**config.mk**
```make
export PLATFORM = ihp-sg13g2
export DESIGN_NAME = pipe_skid_reg_flat
export DESIGN_NICKNAME = d
export VERILOG_FILES = /design/src/rtl/pipe_skid_reg_if.sv /design/src/rtl/pipe_skid_reg.sv /design/src/flat_wrapper.sv
export SDC_FILE = /design/constraint.sdc
export NUM_CORES = 1
export LEC_CHECK = 0
export ABC_AREA = 1
export BUFFER_PORTS_ARGS = -buffer_cell sg13g2_buf_2
export CAP_MARGIN = 40
export CORE_AREA = 18 18 156 159
export CTS_CLUSTER_DIAMETER = 60
export DETAILED_ROUTE_END_ITERATION = 8
export DIE_AREA = 0 0 174 177
export GPL_ROUTABILITY_DRIVEN = 0
export PLACE_DENSITY = 0.59
export SYNTH_ARGS = -nofsm -noshare
export SYNTH_HDL_FRONTEND = slang
export SYNTH_SLANG_ARGS = --single-unit
```
**constraint.sdc**
```tcl
create_clock -name clk -period 2.53 [get_ports clk]
set_input_delay 0.3795 -clock clk [delete_from_list [all_inputs] [get_ports clk]]
set_output_delay 0.3795 -clock clk [all_outputs]
set_load 0.05 [all_outputs]
```
**src/rtl/pipe_skid_reg_if.sv**
```systemverilog
// Stage-boundary bus for pipe_skid_reg: upstream handshake, downstream
// handshake, pipeline flush and the occupancy/state observation port.
interface pipe_skid_reg_if #(
  parameter int WIDTH = 32
);
  // Handshake: a beat transfers on a rising edge when valid & ready are both
  // high; the sender holds valid and data steady until that edge, and ready
  // may be used by the sender but never depends on valid combinationally.
  logic             flush;
  logic             in_valid;
  logic             in_ready;
  logic [WIDTH-1:0] in_data;
  logic             out_valid;
  logic             out_ready;
  logic [WIDTH-1:0] out_data;
  logic [1:0]       level;

  modport slave (
    input  flush,
    input  in_valid,
    input  in_data,
    input  out_ready,
    output in_ready,
    output out_valid,
    output out_data,
    output level
  );

  modport master (
    output flush,
    output in_valid,
    output in_data,
    output out_ready,
    input  in_ready,
    input  out_valid,
    input  out_data,
    input  level
  );
endinterface

```
**src/rtl/pipe_skid_reg.sv**
```systemverilog
// Fully registered pipeline stage with a two-entry skid buffer: one beat per
// cycle under back-pressure, no combinational path across the boundary.
module pipe_skid_reg #(
  parameter int               WIDTH     = 32,
  parameter logic [WIDTH-1:0] RESET_VAL = {WIDTH{1'b0}}
) (
  input  logic          clk,
  input  logic          rst,
  pipe_skid_reg_if.slave bus
);

  // The state value is the occupancy, so it doubles as the level output.
  typedef enum logic [1:0] {
    EMPTY = 2'd0,
    BUSY  = 2'd1,
    FULL  = 2'd2
  } state_t;

  state_t           state_q;
  state_t           state_d;
  logic             out_valid_q;
  logic             in_ready_q;
  logic [WIDTH-1:0] main_q;
  logic [WIDTH-1:0] skid_q;

  logic             in_fire;
  logic             out_fire;
  logic             load_main;
  logic             main_from_skid;
  logic             load_skid;

  assign in_fire  = bus.in_valid & in_ready_q;
  assign out_fire = out_valid_q & bus.out_ready;

  always_comb begin
    state_d        = state_q;
    load_main      = 1'b0;
    main_from_skid = 1'b0;
    load_skid      = 1'b0;
    if (bus.flush) begin
      // Held entries are dropped, but the data registers keep their contents.
      state_d = EMPTY;
    end else begin
      case (state_q)
        EMPTY: begin
          if (in_fire) begin
            state_d   = BUSY;
            load_main = 1'b1;
          end
        end
        BUSY: begin
          if (in_fire && out_fire) begin
            load_main = 1'b1;
          end else if (in_fire) begin
            state_d   = FULL;
            load_skid = 1'b1;
          end else if (out_fire) begin
            state_d = EMPTY;
          end
        end
        FULL: begin
          if (out_fire) begin
            state_d        = BUSY;
            load_main      = 1'b1;
            main_from_skid = 1'b1;
          end
        end
        default: begin
          state_d = EMPTY;
        end
      endcase
    end
  end

  always_ff @(posedge clk) begin
    if (rst) begin
      state_q     <= EMPTY;
      out_valid_q <= 1'b0;
      in_ready_q  <= 1'b1;
      main_q      <= RESET_VAL;
      skid_q      <= RESET_VAL;
    end else begin
      state_q     <= state_d;
      // Handshake flags come from the next state so they leave a flop.
      out_valid_q <= (state_d != EMPTY);
      in_ready_q  <= (state_d != FULL);
      if (load_main) begin
        main_q <= main_from_skid ? skid_q : bus.in_data;
      end
      if (load_skid) begin
        skid_q <= bus.in_data;
      end
    end
  end

  assign bus.out_valid = out_valid_q;
  assign bus.in_ready  = in_ready_q;
  assign bus.out_data  = main_q;
  assign bus.level     = state_q;

  // A stalled output beat must not change underneath the consumer.
  a_hold_stable: assert property (@(posedge clk) disable iff (rst)
    (out_valid_q && !bus.out_ready && !bus.flush) |=> $stable(main_q));

  a_level_legal: assert property (@(posedge clk) disable iff (rst)
    state_q != 2'd3);

endmodule

```
**src/flat_wrapper.sv**
```systemverilog
// flat-port wrapper written by rule: the top's interface ports become plain ports
module pipe_skid_reg_flat 
#(
  parameter int               WIDTH     = 32,
  parameter logic [WIDTH-1:0] RESET_VAL = {WIDTH{1'b0}}
)
  (clk, rst, bus_flush, bus_in_valid, bus_in_data, bus_out_ready, bus_in_ready, bus_out_valid, bus_out_data, bus_level);
  pipe_skid_reg_if #(.WIDTH(WIDTH)) bus_i ();
  input  logic clk;
  input  logic rst;
  input wire logic [$bits(bus_i.flush)-1:0] bus_flush;
  input wire logic [$bits(bus_i.in_valid)-1:0] bus_in_valid;
  input wire logic [$bits(bus_i.in_data)-1:0] bus_in_data;
  input wire logic [$bits(bus_i.out_ready)-1:0] bus_out_ready;
  output wire logic [$bits(bus_i.in_ready)-1:0] bus_in_ready;
  output wire logic [$bits(bus_i.out_valid)-1:0] bus_out_valid;
  output wire logic [$bits(bus_i.out_data)-1:0] bus_out_data;
  output wire logic [$bits(bus_i.level)-1:0] bus_level;
  assign bus_i.flush = bus_flush;
  assign bus_i.in_valid = bus_in_valid;
  assign bus_i.in_data = bus_in_data;
  assign bus_i.out_ready = bus_out_ready;
  assign bus_in_ready = bus_i.in_ready;
  assign bus_out_valid = bus_i.out_valid;
  assign bus_out_data = bus_i.out_data;
  assign bus_level = bus_i.level;
  pipe_skid_reg #(.WIDTH(WIDTH), .RESET_VAL(RESET_VAL)) u_core (.clk(clk), .rst(rst), .bus(bus_i));
endmodule
```
# Yosys cells after proc, flatten, opt, wreduce, memory -nomap -nowiden
# Cells that the tools add are included.
[totals]
register_bits = 68
latch_bits = 0
mem_bits_rw = 0
romBits = 0
in_bits = 37
out_inout_bits = 36
elab_cells = 31
n_memories = 0
[classes]
add_sub_neg = 0
n_mul = 0
div = 0
magnitude_cmp = 0
n_eq_ne = 3
shifts = 0
mux = 18
n_bitwise = 2
reduce_logical = 3
[op_table]
columns = ["operator", "n"]
rows = [
  ["$mux 32", 1],
  ["$mux 2", 6],
  ["$mux 1", 9],
  ["$pmux 2 s3", 1],
  ["$pmux 1 s3", 1],
  ["$and 1x1->1", 2],
  ["$eq 2x1->1 const B", 1],
  ["$eq 2x2->1 const B", 1],
  ["$logic_not 2->1", 1],
  ["$ne 2x2->1 const B", 1],
  ["$reduce_bool 2->1", 1],
  ["$logic_and 1x1->1", 1],
]

# Logic depth before layout (Yosys ltp)
# Gate-level depths: netlist of run 1.
[logic_depth]
word_depth = 7
depth_mapped = 9

# Least setup slack after synthesis of run 1
# OpenSTA, ideal clock, no wires.
[synth_path]
path_type = "input-to-reg"
start = "input bus_flush"
end = "register u_core.main_q[24] (netlist: u_core.bus.out_data[24])"
setup_time_ps = 118
arrival_ps = 1052
t_required_ps = 2412
setup_slack_ps = 1360
cell_stages = 9
path_buffers = 2
path_cell_list = "inv_1 nand2_1 nor2_1 nand2_1 and2_1 buf_1 buf_4 nor2_1 nor2_1"
[synth_via]
elab_chain_len = 2
elab_cells_between_ends = 3
cone_classes = "mux: 3"
[synth_rtl]
columns = ["item", "line_no", "text"]
rows = [
  ["start: declaration", "flat_wrapper.sv:11", "input wire logic [$bits(bus_i.flush)-1:0] bus_flush;"],
  ["$mux 1", "pipe_skid_reg.sv:40", "if (bus.flush) begin"],
  ["$mux 32", "pipe_skid_reg.sv:88", "main_q <= main_from_skid ? skid_q : bus.in_data;"],
  ["end signal: assignment", "pipe_skid_reg.sv:88", ""],
  ["end: declaration", "pipe_skid_reg.sv:23", "logic [WIDTH-1:0] main_q;"],
]
# Parallel ways exist; a longest one is shown, timed or not.
# A chain may end at the register's enable or synchronous reset.

# Worst setup path in the final report of run 1
[layout_path]
start = "register u_core.state_q[1] (netlist: u_core.bus.level[1])"
end = "register u_core.main_q[17] (netlist: u_core.bus.out_data[17])"
[layout_via]
elab_chain_len = 4
elab_cells_between_ends = 8
cone_classes = "eq/ne: 2; mux: 5; reduce/logical: 1"
[layout_rtl]
columns = ["item", "line_no", "text"]
rows = [
  ["start: declaration", "pipe_skid_reg.sv:19", "state_t state_q;"],
  ["start signal: assignment", "pipe_skid_reg.sv:83", "state_q <= state_d;"],
  ["$eq 2x2->1", "pipe_skid_reg.sv:44", "case (state_q)"],
  ["$mux 1", "pipe_skid_reg.sv:44", ""],
  ["$mux 1", "pipe_skid_reg.sv:40", ""],
  ["$mux 32", "pipe_skid_reg.sv:88", ""],
]
# Parallel ways exist; a longest one is shown, timed or not.

==> impl_metrics.env, run 1 <==
export IMPL_worstMarginPinSlew_ns=0.238
export IMPL_drive_above_1_share_pct=14.0
export IMPL_viasPerCell=4.95
export IMPL_num_vias=3260
export IMPL_ioPinCount=73
export IMPL_post_place_ws_ns=0.841
export IMPL_intPower_mw=2.55
export IMPL_max_freq_mhz=682
export IMPL_wl_metal2_um=7590
export IMPL_synthesis_area_um2=6480
export IMPL_netlist_cell_type_count=13
export IMPL_ys_warn_count=1
export IMPL_cts_max_path_buffers=2
export IMPL_grt_start_max_net_pins=17
export IMPL_violations="fanout limit"
export IMPL_port_buffers=72
export IMPL_nets=685
export IMPL_grtUsagemetal3_pct=9.25
export IMPL_first_pass_iters=4
export IMPL_cts_hold_buf=0
export IMPL_synth_ff_type="dfrbpq_1"
export IMPL_synth_seq_cells=68
export IMPL_core_area_um2=19300
export IMPL_clock_skew_ns=0.0120
export IMPL_area_growth_pct=30.6
export IMPL_p_total_mw=3.13
export IMPL_fin_setup_tns_ns=0
export IMPL_antenna_found_initial=0
export IMPL_die_area_um2=30800
export IMPL_startpoint_type="flop"
export IMPL_hp_class="input pin to flop"
export IMPL_status="complete, but fails checks"
export IMPL_pwr_share_seq_pct=49.0
export IMPL_cts_tree="built"
export IMPL_row_count=37
export IMPL_grt_use_metal4_pct=0
export IMPL_syn_area_per_cell_um2=13.5
export IMPL_fill_cells=1251
export IMPL_drv_fanout=1
export IMPL_finalSetupViolations=0
export IMPL_wl_per_cell_um=20.3
export IMPL_power_leakage_nw=707
export IMPL_grt_pass1_wl_um=21100
export IMPL_die_h_um=177
export IMPL_synthCells=482
export IMPL_drc=0
export IMPL_cp_arrival_ns=1.64
export IMPL_place_area_um2=7650
export IMPL_rsz0062_at_grt="false"
export IMPL_ys_seq_area_share_pct=51.4
export IMPL_r2r_slack_ns=1.06
export IMPL_required_ns=2.71
export IMPL_post_cts_repair_setup_buffers=0
export IMPL_final_util_pct=43.9
export IMPL_well_tap_count=0
export IMPL_power_switching_mw=0.578
export IMPL_cts_root_buffer="buf_8"
export IMPL_grt_pass1_vias=3361
export IMPL_drt_iter0_drc=130
export IMPL_post_route_period_util_pct=57.9
export IMPL_metal3_length_um=5660
export IMPL_grt_busiest_layer="Metal2"
export IMPL_cp_end_kind="flop"
export IMPL_ys_top_cells_by_count="nor2_1, nand2_1, dfrbpq_1"
export IMPL_routed_wl_um=13400
export IMPL_power_density_nw_per_um2=370
export IMPL_crit_type="flop to flop"
export IMPL_drv_cap=0
export IMPL_synth_top_area_cell="dfrbpq_1"
export IMPL_comb_power_share_pct=7.8
export IMPL_clk_pin_slew_worst_paths_ns=0.03
export IMPL_post_dp_hpwl_um=10600
export IMPL_grt_use_metal2_pct=15.7
export IMPL_final_cell_area_um2=8470
export IMPL_overflow=0
export IMPL_initial_core_util_pct=33.7
export IMPL_grt_usage_pct=6.04
export IMPL_clk_latency_ns=0.30
export IMPL_period_needed_ns=1.47
export IMPL_clock_sinks=68
export IMPL_ant_nets=0
export IMPL_die_x_um=174
export IMPL_slew_viol_final=0
export IMPL_wl_metal4_um=117
export IMPL_sw_frac_of_total_pct=18.4
export IMPL_slew_limit_headroom_pct=90.5
export IMPL_postCtsResizedCells=0
export IMPL_netlist_top_cells_area="dfrbpq_1, nor2_1, nand2_1, nand3_1, nor3_1"
export IMPL_synth_top_area_share_pct=51.4
export IMPL_fin_ws_ns=1.06
export IMPL_crit_fanout=7
export IMPL_htree_levels=4
export IMPL_power_frac_clock_pct=43.3
export IMPL_ir_drop_mv=4.51
export IMPL_yosysMostFrequentCell="nor2_1"
export IMPL_hold_viol=0
export IMPL_antennaDiodeCount=0
export IMPL_cts_buffers=17
final timing paths:
kind | cells after the start | endpoint | startpoint
worst min register to register | 2 | u_core.skid_q[5] | u_core.skid_q[5]
worst max-delay path | 10 | u_core.bus.out_data[17] | u_core.bus.level[1]
worst min-delay path | 2 | u_core.skid_q[8] | rst
worst max register to register | 10 | u_core.bus.out_data[17] | u_core.bus.level[1]
metal layers:
metal / share of wire, % / vias to the layer above
Metal1: - / 1817
Metal3: 42 / 26
Metal2: 57 / 1417
Metal5: 0 / -
Metal4: 0.88 / 0
power by group through the flow:
| stage | combinational, mW | sequential [mW] | clock [mW] |
|---|---|---|---|
| 2_1_floorplan | 0.102 | 1.60 | 0 |
| 3_3_place_gp | 0.244 | 1.54 | 0 |
| 3_5_place_dp | 0.245 | 1.55 | 0 |
| 4_1_cts | 0.247 | 1.53 | 1.38 |
| 5_1_grt | 0.270 | 1.54 | 1.42 |
| 6_report | 0.243 | 1.53 | 1.35 |
critical path, stage by stage (launching register included):
cell,delay (ns)
dfrbpq_1,0.19
inv_1,0.06
nor3_2,0.20
nand2_1,0.23
buf_1,0.18
buf_2,0.14
buf_1,0.14
nand2_1,0.05
nand2_1,0.05
nor2_1,0.06
nor2_1,0.04
through the flow:
| stage | instances | hold slack (ns) |
|---|---|---|
| finish | 658 | 0.241 |
| global route | 658 | 0.223 |
| CTS | 658 | 0.231 |
| detailed placement | 629 | 0.298 |
| global placement | 629 | 0.295 |
| floorplan | 549 | 0.285 |
layout by cell type (no fill, tap or decap), drive strengths merged:
cell    instances
nor2          130
nor3           33
and2            1
nand2         110
inv            53
tiehi          68
dfrbpq         68
nand3          65
buf           130
registers in the layout, summed over array words and instances (netlist names):
name / flops
u_core.bus.in_ready: 1
u_core.bus.level: 2
u_core.bus.out_data: 32
u_core.skid_q: 32
u_core.bus.out_valid: 1
cell type report:
class / instances / area [µm²] / area share [%]
sequential: 68 / 3330 / 39.3
multi-input combinational: 339 / 2650 / 31.3
timing repair buffer: 113 / 953 / 11.3
clock buffer: 17 / 749 / 8.85
tie: 68 / 494 / 5.83
inverter: 41 / 223 / 2.64
clock inverter: 12 / 65.3 / 0.772
cells by family (layout without fill, tap and decap cells):
group         Yosys count  after routing  synth area share (%)
buf+inv                74            183                  7.64
flops                  68             68                  51.4
other cells             1             68                 0.112
simple gates          339            339                  40.9
Power figures use the tool's default switching activity.
==> run 2, diff against run 1 <==
--- a/config.mk
+++ b/config.mk
@@ -13,7 +13,7 @@
 export DETAILED_ROUTE_END_ITERATION = 8
 export DIE_AREA = 0 0 174 177
 export GPL_ROUTABILITY_DRIVEN = 0
-export PLACE_DENSITY = 0.59
+export PLACE_DENSITY = 0.61
 export SYNTH_ARGS = -nofsm -noshare
 export SYNTH_HDL_FRONTEND = slang
 export SYNTH_SLANG_ARGS = --single-unit
==> constraint.sdc (replaced) <==
create_clock -name clk -period 1.31 [get_ports clk]
set_input_delay 0.1965 -clock clk [delete_from_list [all_inputs] [get_ports clk]]
set_output_delay 0.1965 -clock clk [all_outputs]
set_load 0.05 [all_outputs]
==> run 2 against run 1 <==
Count of clock-buffer cells in the layout is the same; design area grew 2.2%; via count grew 0.46%; non-clock buffer count grew 13; the run still ends with fanout limit unresolved; highest routed layer unchanged; die area is the same; utilization grew 0.96 points.
==> impl_metrics.env, run 2 (synthesis results as in run 1) <==
export IMPL_status="complete, but fails checks"
export IMPL_violations="fanout limit"
export IMPL_crit_fanout=8
export IMPL_num_vias=3275
export IMPL_drv_cap=0
export IMPL_finalSetupViolations=0
export IMPL_cp_end_kind="flop"
export IMPL_clock_sinks=68
export IMPL_drv_fanout=1
export IMPL_max_stage_delay_ns=0.21
export IMPL_path_depth=8
export IMPL_worstPathCellList="nand2_1 -> inv_1 -> buf_1 -> buf_1 -> nand3_1 -> nand2_1 -> nor2_1 -> nor2_1"
export IMPL_die_area_um2=30800
export IMPL_cp_startpoint="u_core.bus.out_valid"
export IMPL_cp_arrival_ns=1.32
export IMPL_grt_start_max_net_pins=17
export IMPL_crit_type="flop to flop"
export IMPL_post_cts_repair_setup_buffers=0
export IMPL_r2r_slack_ns=0.17
export IMPL_reg2regPathDepth=8
export IMPL_drive_above_1_share_pct=16.5
export IMPL_hp_class="input pin to flop"
export IMPL_postCtsResizedCells=0
export IMPL_cp_slowest_cell="buf_1"
export IMPL_cts_hold_buf=0
export IMPL_die_h_um=177
export IMPL_post_dp_hpwl_um=10500
export IMPL_placed_cells=642
export IMPL_critPathBufInv=3
export IMPL_grt_pass1_vias=3424
export IMPL_fin_setup_tns_ns=0
export IMPL_r2r_start="u_core.bus.out_valid"
export IMPL_hold_viol=0
export IMPL_layout_common_cells="nor2_1, nand2_1, buf_2"
export IMPL_nets=698
export IMPL_period_needed_ns=1.14
export IMPL_first_pass_iters=4
export IMPL_overflow=0
export IMPL_ioPinCount=73
export IMPL_slew_limit_headroom_pct=90.9
export IMPL_routed_wl_um=13600
export IMPL_port_buffers=72
export IMPL_startpoint_type="flop"
export IMPL_wl_per_cell_um=20.2
export IMPL_viasPerCell=4.88
export IMPL_final_util_pct=44.9
export IMPL_antenna_found_initial=0
export IMPL_slew_viol_final=0
export IMPL_cts_buffers=17
export IMPL_htree_levels=4
export IMPL_row_count=37
export IMPL_cts_max_path_buffers=2
export IMPL_power_leakage_nw=698
export IMPL_initial_core_util_pct=33.7
export IMPL_clk_pin_slew_worst_paths_ns=0.03
export IMPL_cts_root_buffer="buf_8"
export IMPL_die_x_um=174
export IMPL_area_growth_pct=33.4
export IMPL_cts_tree="built"
export IMPL_required_ns=1.49
export IMPL_grt_usage_pct=6.22
export IMPL_layoutNonFillerInstCount=671
export IMPL_ir_drop_mv=42.2
export IMPL_drc=0
export IMPL_holdWs_ns=0.0693
export IMPL_clk_latency_ns=0.30
export IMPL_antennaDiodeCount=0
export IMPL_post_route_period_util_pct=87.3
export IMPL_grt_pass1_wl_um=21800
export IMPL_cp_top_family="buffers and inverters"
export IMPL_critPathCapture="u_core.bus.out_data[29]"
export IMPL_r2r_end="u_core.bus.out_data[29]"
export IMPL_max_freq_mhz=874
export IMPL_p_total_mw=6.06
export IMPL_worstMarginPinSlew_ns=0.227
export IMPL_well_tap_count=0
export IMPL_drt_iter0_drc=150
export IMPL_power_density_nw_per_um2=700
export IMPL_ant_nets=0
export IMPL_core_area_um2=19300
export IMPL_clock_skew_ns=0.0175
export IMPL_rsz0062_at_grt="false"
export IMPL_layout_cells_most_common="nor2_1"
run 2: cell types whose count changed in the layout (fill, tap and decap cells not counted):
| cell | change |
|---|---|
| buf_8 | +2 |
| buf_1 | -6 |
| buf_4 | +5 |
| buf_2 | +12 |
run 2: worst min-delay path by stage:
stage	start	end	slack (ns)	cells after the start
floorplan	u_core.skid_q[0]	u_core.skid_q[0]	0.29	2
global placement	u_core.skid_q[20]	u_core.skid_q[20]	0.30	2
detailed placement	u_core.skid_q[0]	u_core.skid_q[0]	0.30	2
CTS	rst	u_core.skid_q[1]	0.06	2
global route	rst	u_core.skid_q[1]	0.05	2
finish	rst	u_core.skid_q[1]	0.07	2
run 2: cell type report:
cell class,instances,area (µm²)
inverter,41,223
sequential,68,3330
tie,68,494
fill,1241,10600
timing repair buffer,126,1140
clock inverter,12,65.3
clock buffer,17,749
multi-input combinational,339,2650
run 2: where the power goes:
part / total [mW] / switching [mW] / internal (mW)
logic: 0.482 / 0.325 / 0.158
clock network: 2.62 / 0.765 / 1.85
registers: 2.96 / 0.0300 / 2.93
total: 6.06 / 1.12 / 4.94
run 2: metal layers:
metal / routed length, µm / vias to the layer above / global-route usage (%) / share of wire (%)
Metal1: - / 1852 / - / -
Metal2: 7500 / 1396 / 16.0 / 55
Metal3: 5910 / 27 / 9.67 / 44
Metal4: 142 / 0 / 0.0448 / 1.0
Metal5: 0 / - / 0 / 0
run 2: through the flow:
stage,setup slack [ns],cell area (µm²)
floorplan,0.153,6970
global placement,0.0689,7830
detailed placement,0.0879,7830
CTS,0.136,8640
global route,0.0357,8650
finish,0.166,8650
==> run 3, diff against run 2 <==
--- a/config.mk
+++ b/config.mk
@@ -8,10 +8,10 @@
 export ABC_AREA = 1
 export BUFFER_PORTS_ARGS = -buffer_cell sg13g2_buf_2
 export CAP_MARGIN = 40
-export CORE_AREA = 18 18 156 159
+export CORE_AREA = 24 24 162 165
 export CTS_CLUSTER_DIAMETER = 60
 export DETAILED_ROUTE_END_ITERATION = 8
-export DIE_AREA = 0 0 174 177
+export DIE_AREA = 0 0 186 189
 export GPL_ROUTABILITY_DRIVEN = 0
 export PLACE_DENSITY = 0.61
 export SYNTH_ARGS = -nofsm -noshare
==> run 3 against run 2 <==
The run still ends with fanout limit unresolved; via count up 1.9%; combinational power up 1%; clock power shrank 40%; critical path type unchanged; register-to-register slack lost 0.05 ns; design area shrank 4.0%; worst setup slack got worse by 0.046 ns; global-route usage down 0.66 points; cell count up 0.30%; sequential power hardly changed; highest routed layer unchanged; critical path depth stayed put; clock skew is 0.014 ns lower.
==> impl_metrics.env, run 3 (synthesis results as in run 1) <==
export IMPL_status="complete, but fails checks"
export IMPL_violations="fanout limit"
export IMPL_drv_fanout=1
export IMPL_drc=0
export IMPL_cp_slowest_cell="buf_1"
export IMPL_fill_cells=1199
export IMPL_power_density_nw_per_um2=602
export IMPL_worstMarginPinSlew_ns=0.203
export IMPL_die_h_um=189
export IMPL_cts_root_buffer="buf_4"
export IMPL_finalSetupViolations=0
export IMPL_cts_buffers=17
export IMPL_layout_common_cells="nor2_1, nand2_1, buf_2"
export IMPL_ioPinCount=73
export IMPL_max_stage_delay_ns=0.22
export IMPL_well_tap_count=0
export IMPL_viasPerCell=4.96
export IMPL_max_freq_mhz=840
export IMPL_hp_class="input pin to flop"
export IMPL_drv_cap=0
export IMPL_required_ns=1.52
export IMPL_grt_pass1_vias=3431
export IMPL_post_cts_repair_setup_buffers=0
export IMPL_clock_sinks=68
export IMPL_postCtsResizedCells=0
export IMPL_post_dp_hpwl_um=11200
export IMPL_place_area_um2=7850
export IMPL_cts_max_path_buffers=2
export IMPL_grt_pass1_wl_um=22100
export IMPL_drt_iter0_drc=129
export IMPL_port_buffers=72
export IMPL_fin_setup_tns_ns=0
export IMPL_worstPathCellList="nand2_1 -> inv_1 -> buf_1 -> buf_1 -> nand3_1 -> nand2_1 -> nor2_1 -> nor2_1"
export IMPL_grt_usage_pct=5.56
export IMPL_power_leakage_nw=682
export IMPL_slew_limit_headroom_pct=91.9
export IMPL_post_route_period_util_pct=90.8
export IMPL_clock_skew_ns=0.00325
export IMPL_post_place_ws_ns=0.0820
export IMPL_first_pass_iters=4
export IMPL_p_total_mw=5.00
export IMPL_grt_start_max_net_pins=17
export IMPL_row_count=36
export IMPL_antennaDiodeCount=0
export IMPL_nets=700
export IMPL_final_cell_area_um2=8310
export IMPL_placed_cells=644
export IMPL_ir_drop_mv=6.50
export IMPL_cp_end_kind="flop"
export IMPL_overflow=0
export IMPL_clk_pin_slew_worst_paths_ns=0.03
export IMPL_slew_viol_final=0
export IMPL_crit_type="flop to flop"
export IMPL_drive_above_1_share_pct=15.8
export IMPL_startpoint_type="flop"
export IMPL_fin_ws_ns=0.120
export IMPL_layoutNonFillerInstCount=673
export IMPL_ant_nets=0
export IMPL_cts_tree="built"
export IMPL_num_vias=3337
export IMPL_cts_hold_buf=0
export IMPL_htree_levels=4
export IMPL_cp_arrival_ns=1.40
export IMPL_area_growth_pct=28.1
export IMPL_crit_fanout=8
export IMPL_hold_viol=0
export IMPL_period_needed_ns=1.19
export IMPL_wl_per_cell_um=20.9
export IMPL_die_area_um2=35200
export IMPL_initial_core_util_pct=34.6
export IMPL_antenna_found_initial=0
export IMPL_die_x_um=186
export IMPL_clk_latency_ns=0.33
export IMPL_routed_wl_um=14100
export IMPL_layout_cells_most_common="nor2_1"
export IMPL_rsz0062_at_grt="false"
export IMPL_core_area_um2=18700
run 3: worst paths after layout:
| kind | from | endpoint | slack [ns] | depth (start not counted) |
|---|---|---|---|---|
| setup / recovery | u_core.bus.out_valid | u_core.bus.out_data[27] | 0.12 | 8 |
| hold / removal | bus_in_data[12] | u_core.skid_q[12] | 0.06 | 3 |
| setup reg to reg | u_core.bus.out_valid | u_core.bus.out_data[27] | 0.12 | 8 |
| hold reg to reg | u_core.skid_q[4] | u_core.skid_q[4] | 0.31 | 2 |
run 3: through the flow:
stage                     hold WS, ns  util (%)
after floorplan                 0.285         -
after global placement          0.294      41.9
after detailed placement        0.298      41.9
after CTS                      0.0406      44.3
after global routing           0.0335      44.3
final                          0.0565      44.3
run 3: per-layer routing:
| layer | track usage (%) | share of wire (%) | vias to the layer above | routed length, µm |
|---|---|---|---|---|
| Metal1 | - | - | 1849 | - |
| Metal2 | 14.2 | 56 | 1428 | 7830 |
| Metal3 | 8.61 | 42 | 60 | 5870 |
| Metal4 | 0 | 2.8 | 0 | 390 |
| Metal5 | 0 | 0 | - | 0 |
run 3: area by class of cell:
cell class              count  area (µm²)  area share (%)
flip-flops and latches     68        3330            40.1
clock buffers              17         392            4.72
tie cells                  68         494            5.94
clock inverters            12        65.3           0.786
inverters                  41         223            2.69
multi-input cells         339        2650            31.9
repair buffers            128        1150            13.9
run 3: worst max-delay path: cells and delay by family, from the launching register on:
kind,cells,cell delay (ns)
and+or+nand+nor,5,0.40
DFF,1,0.19
buffers and inverters,3,0.48
run 3: where the power goes:
| group | internal [mW] | switching, mW | total [mW] |
|---|---|---|---|
| registers | 2.92 | 0.0300 | 2.95 |
| clock network | 0.947 | 0.609 | 1.56 |
| logic | 0.162 | 0.327 | 0.489 |
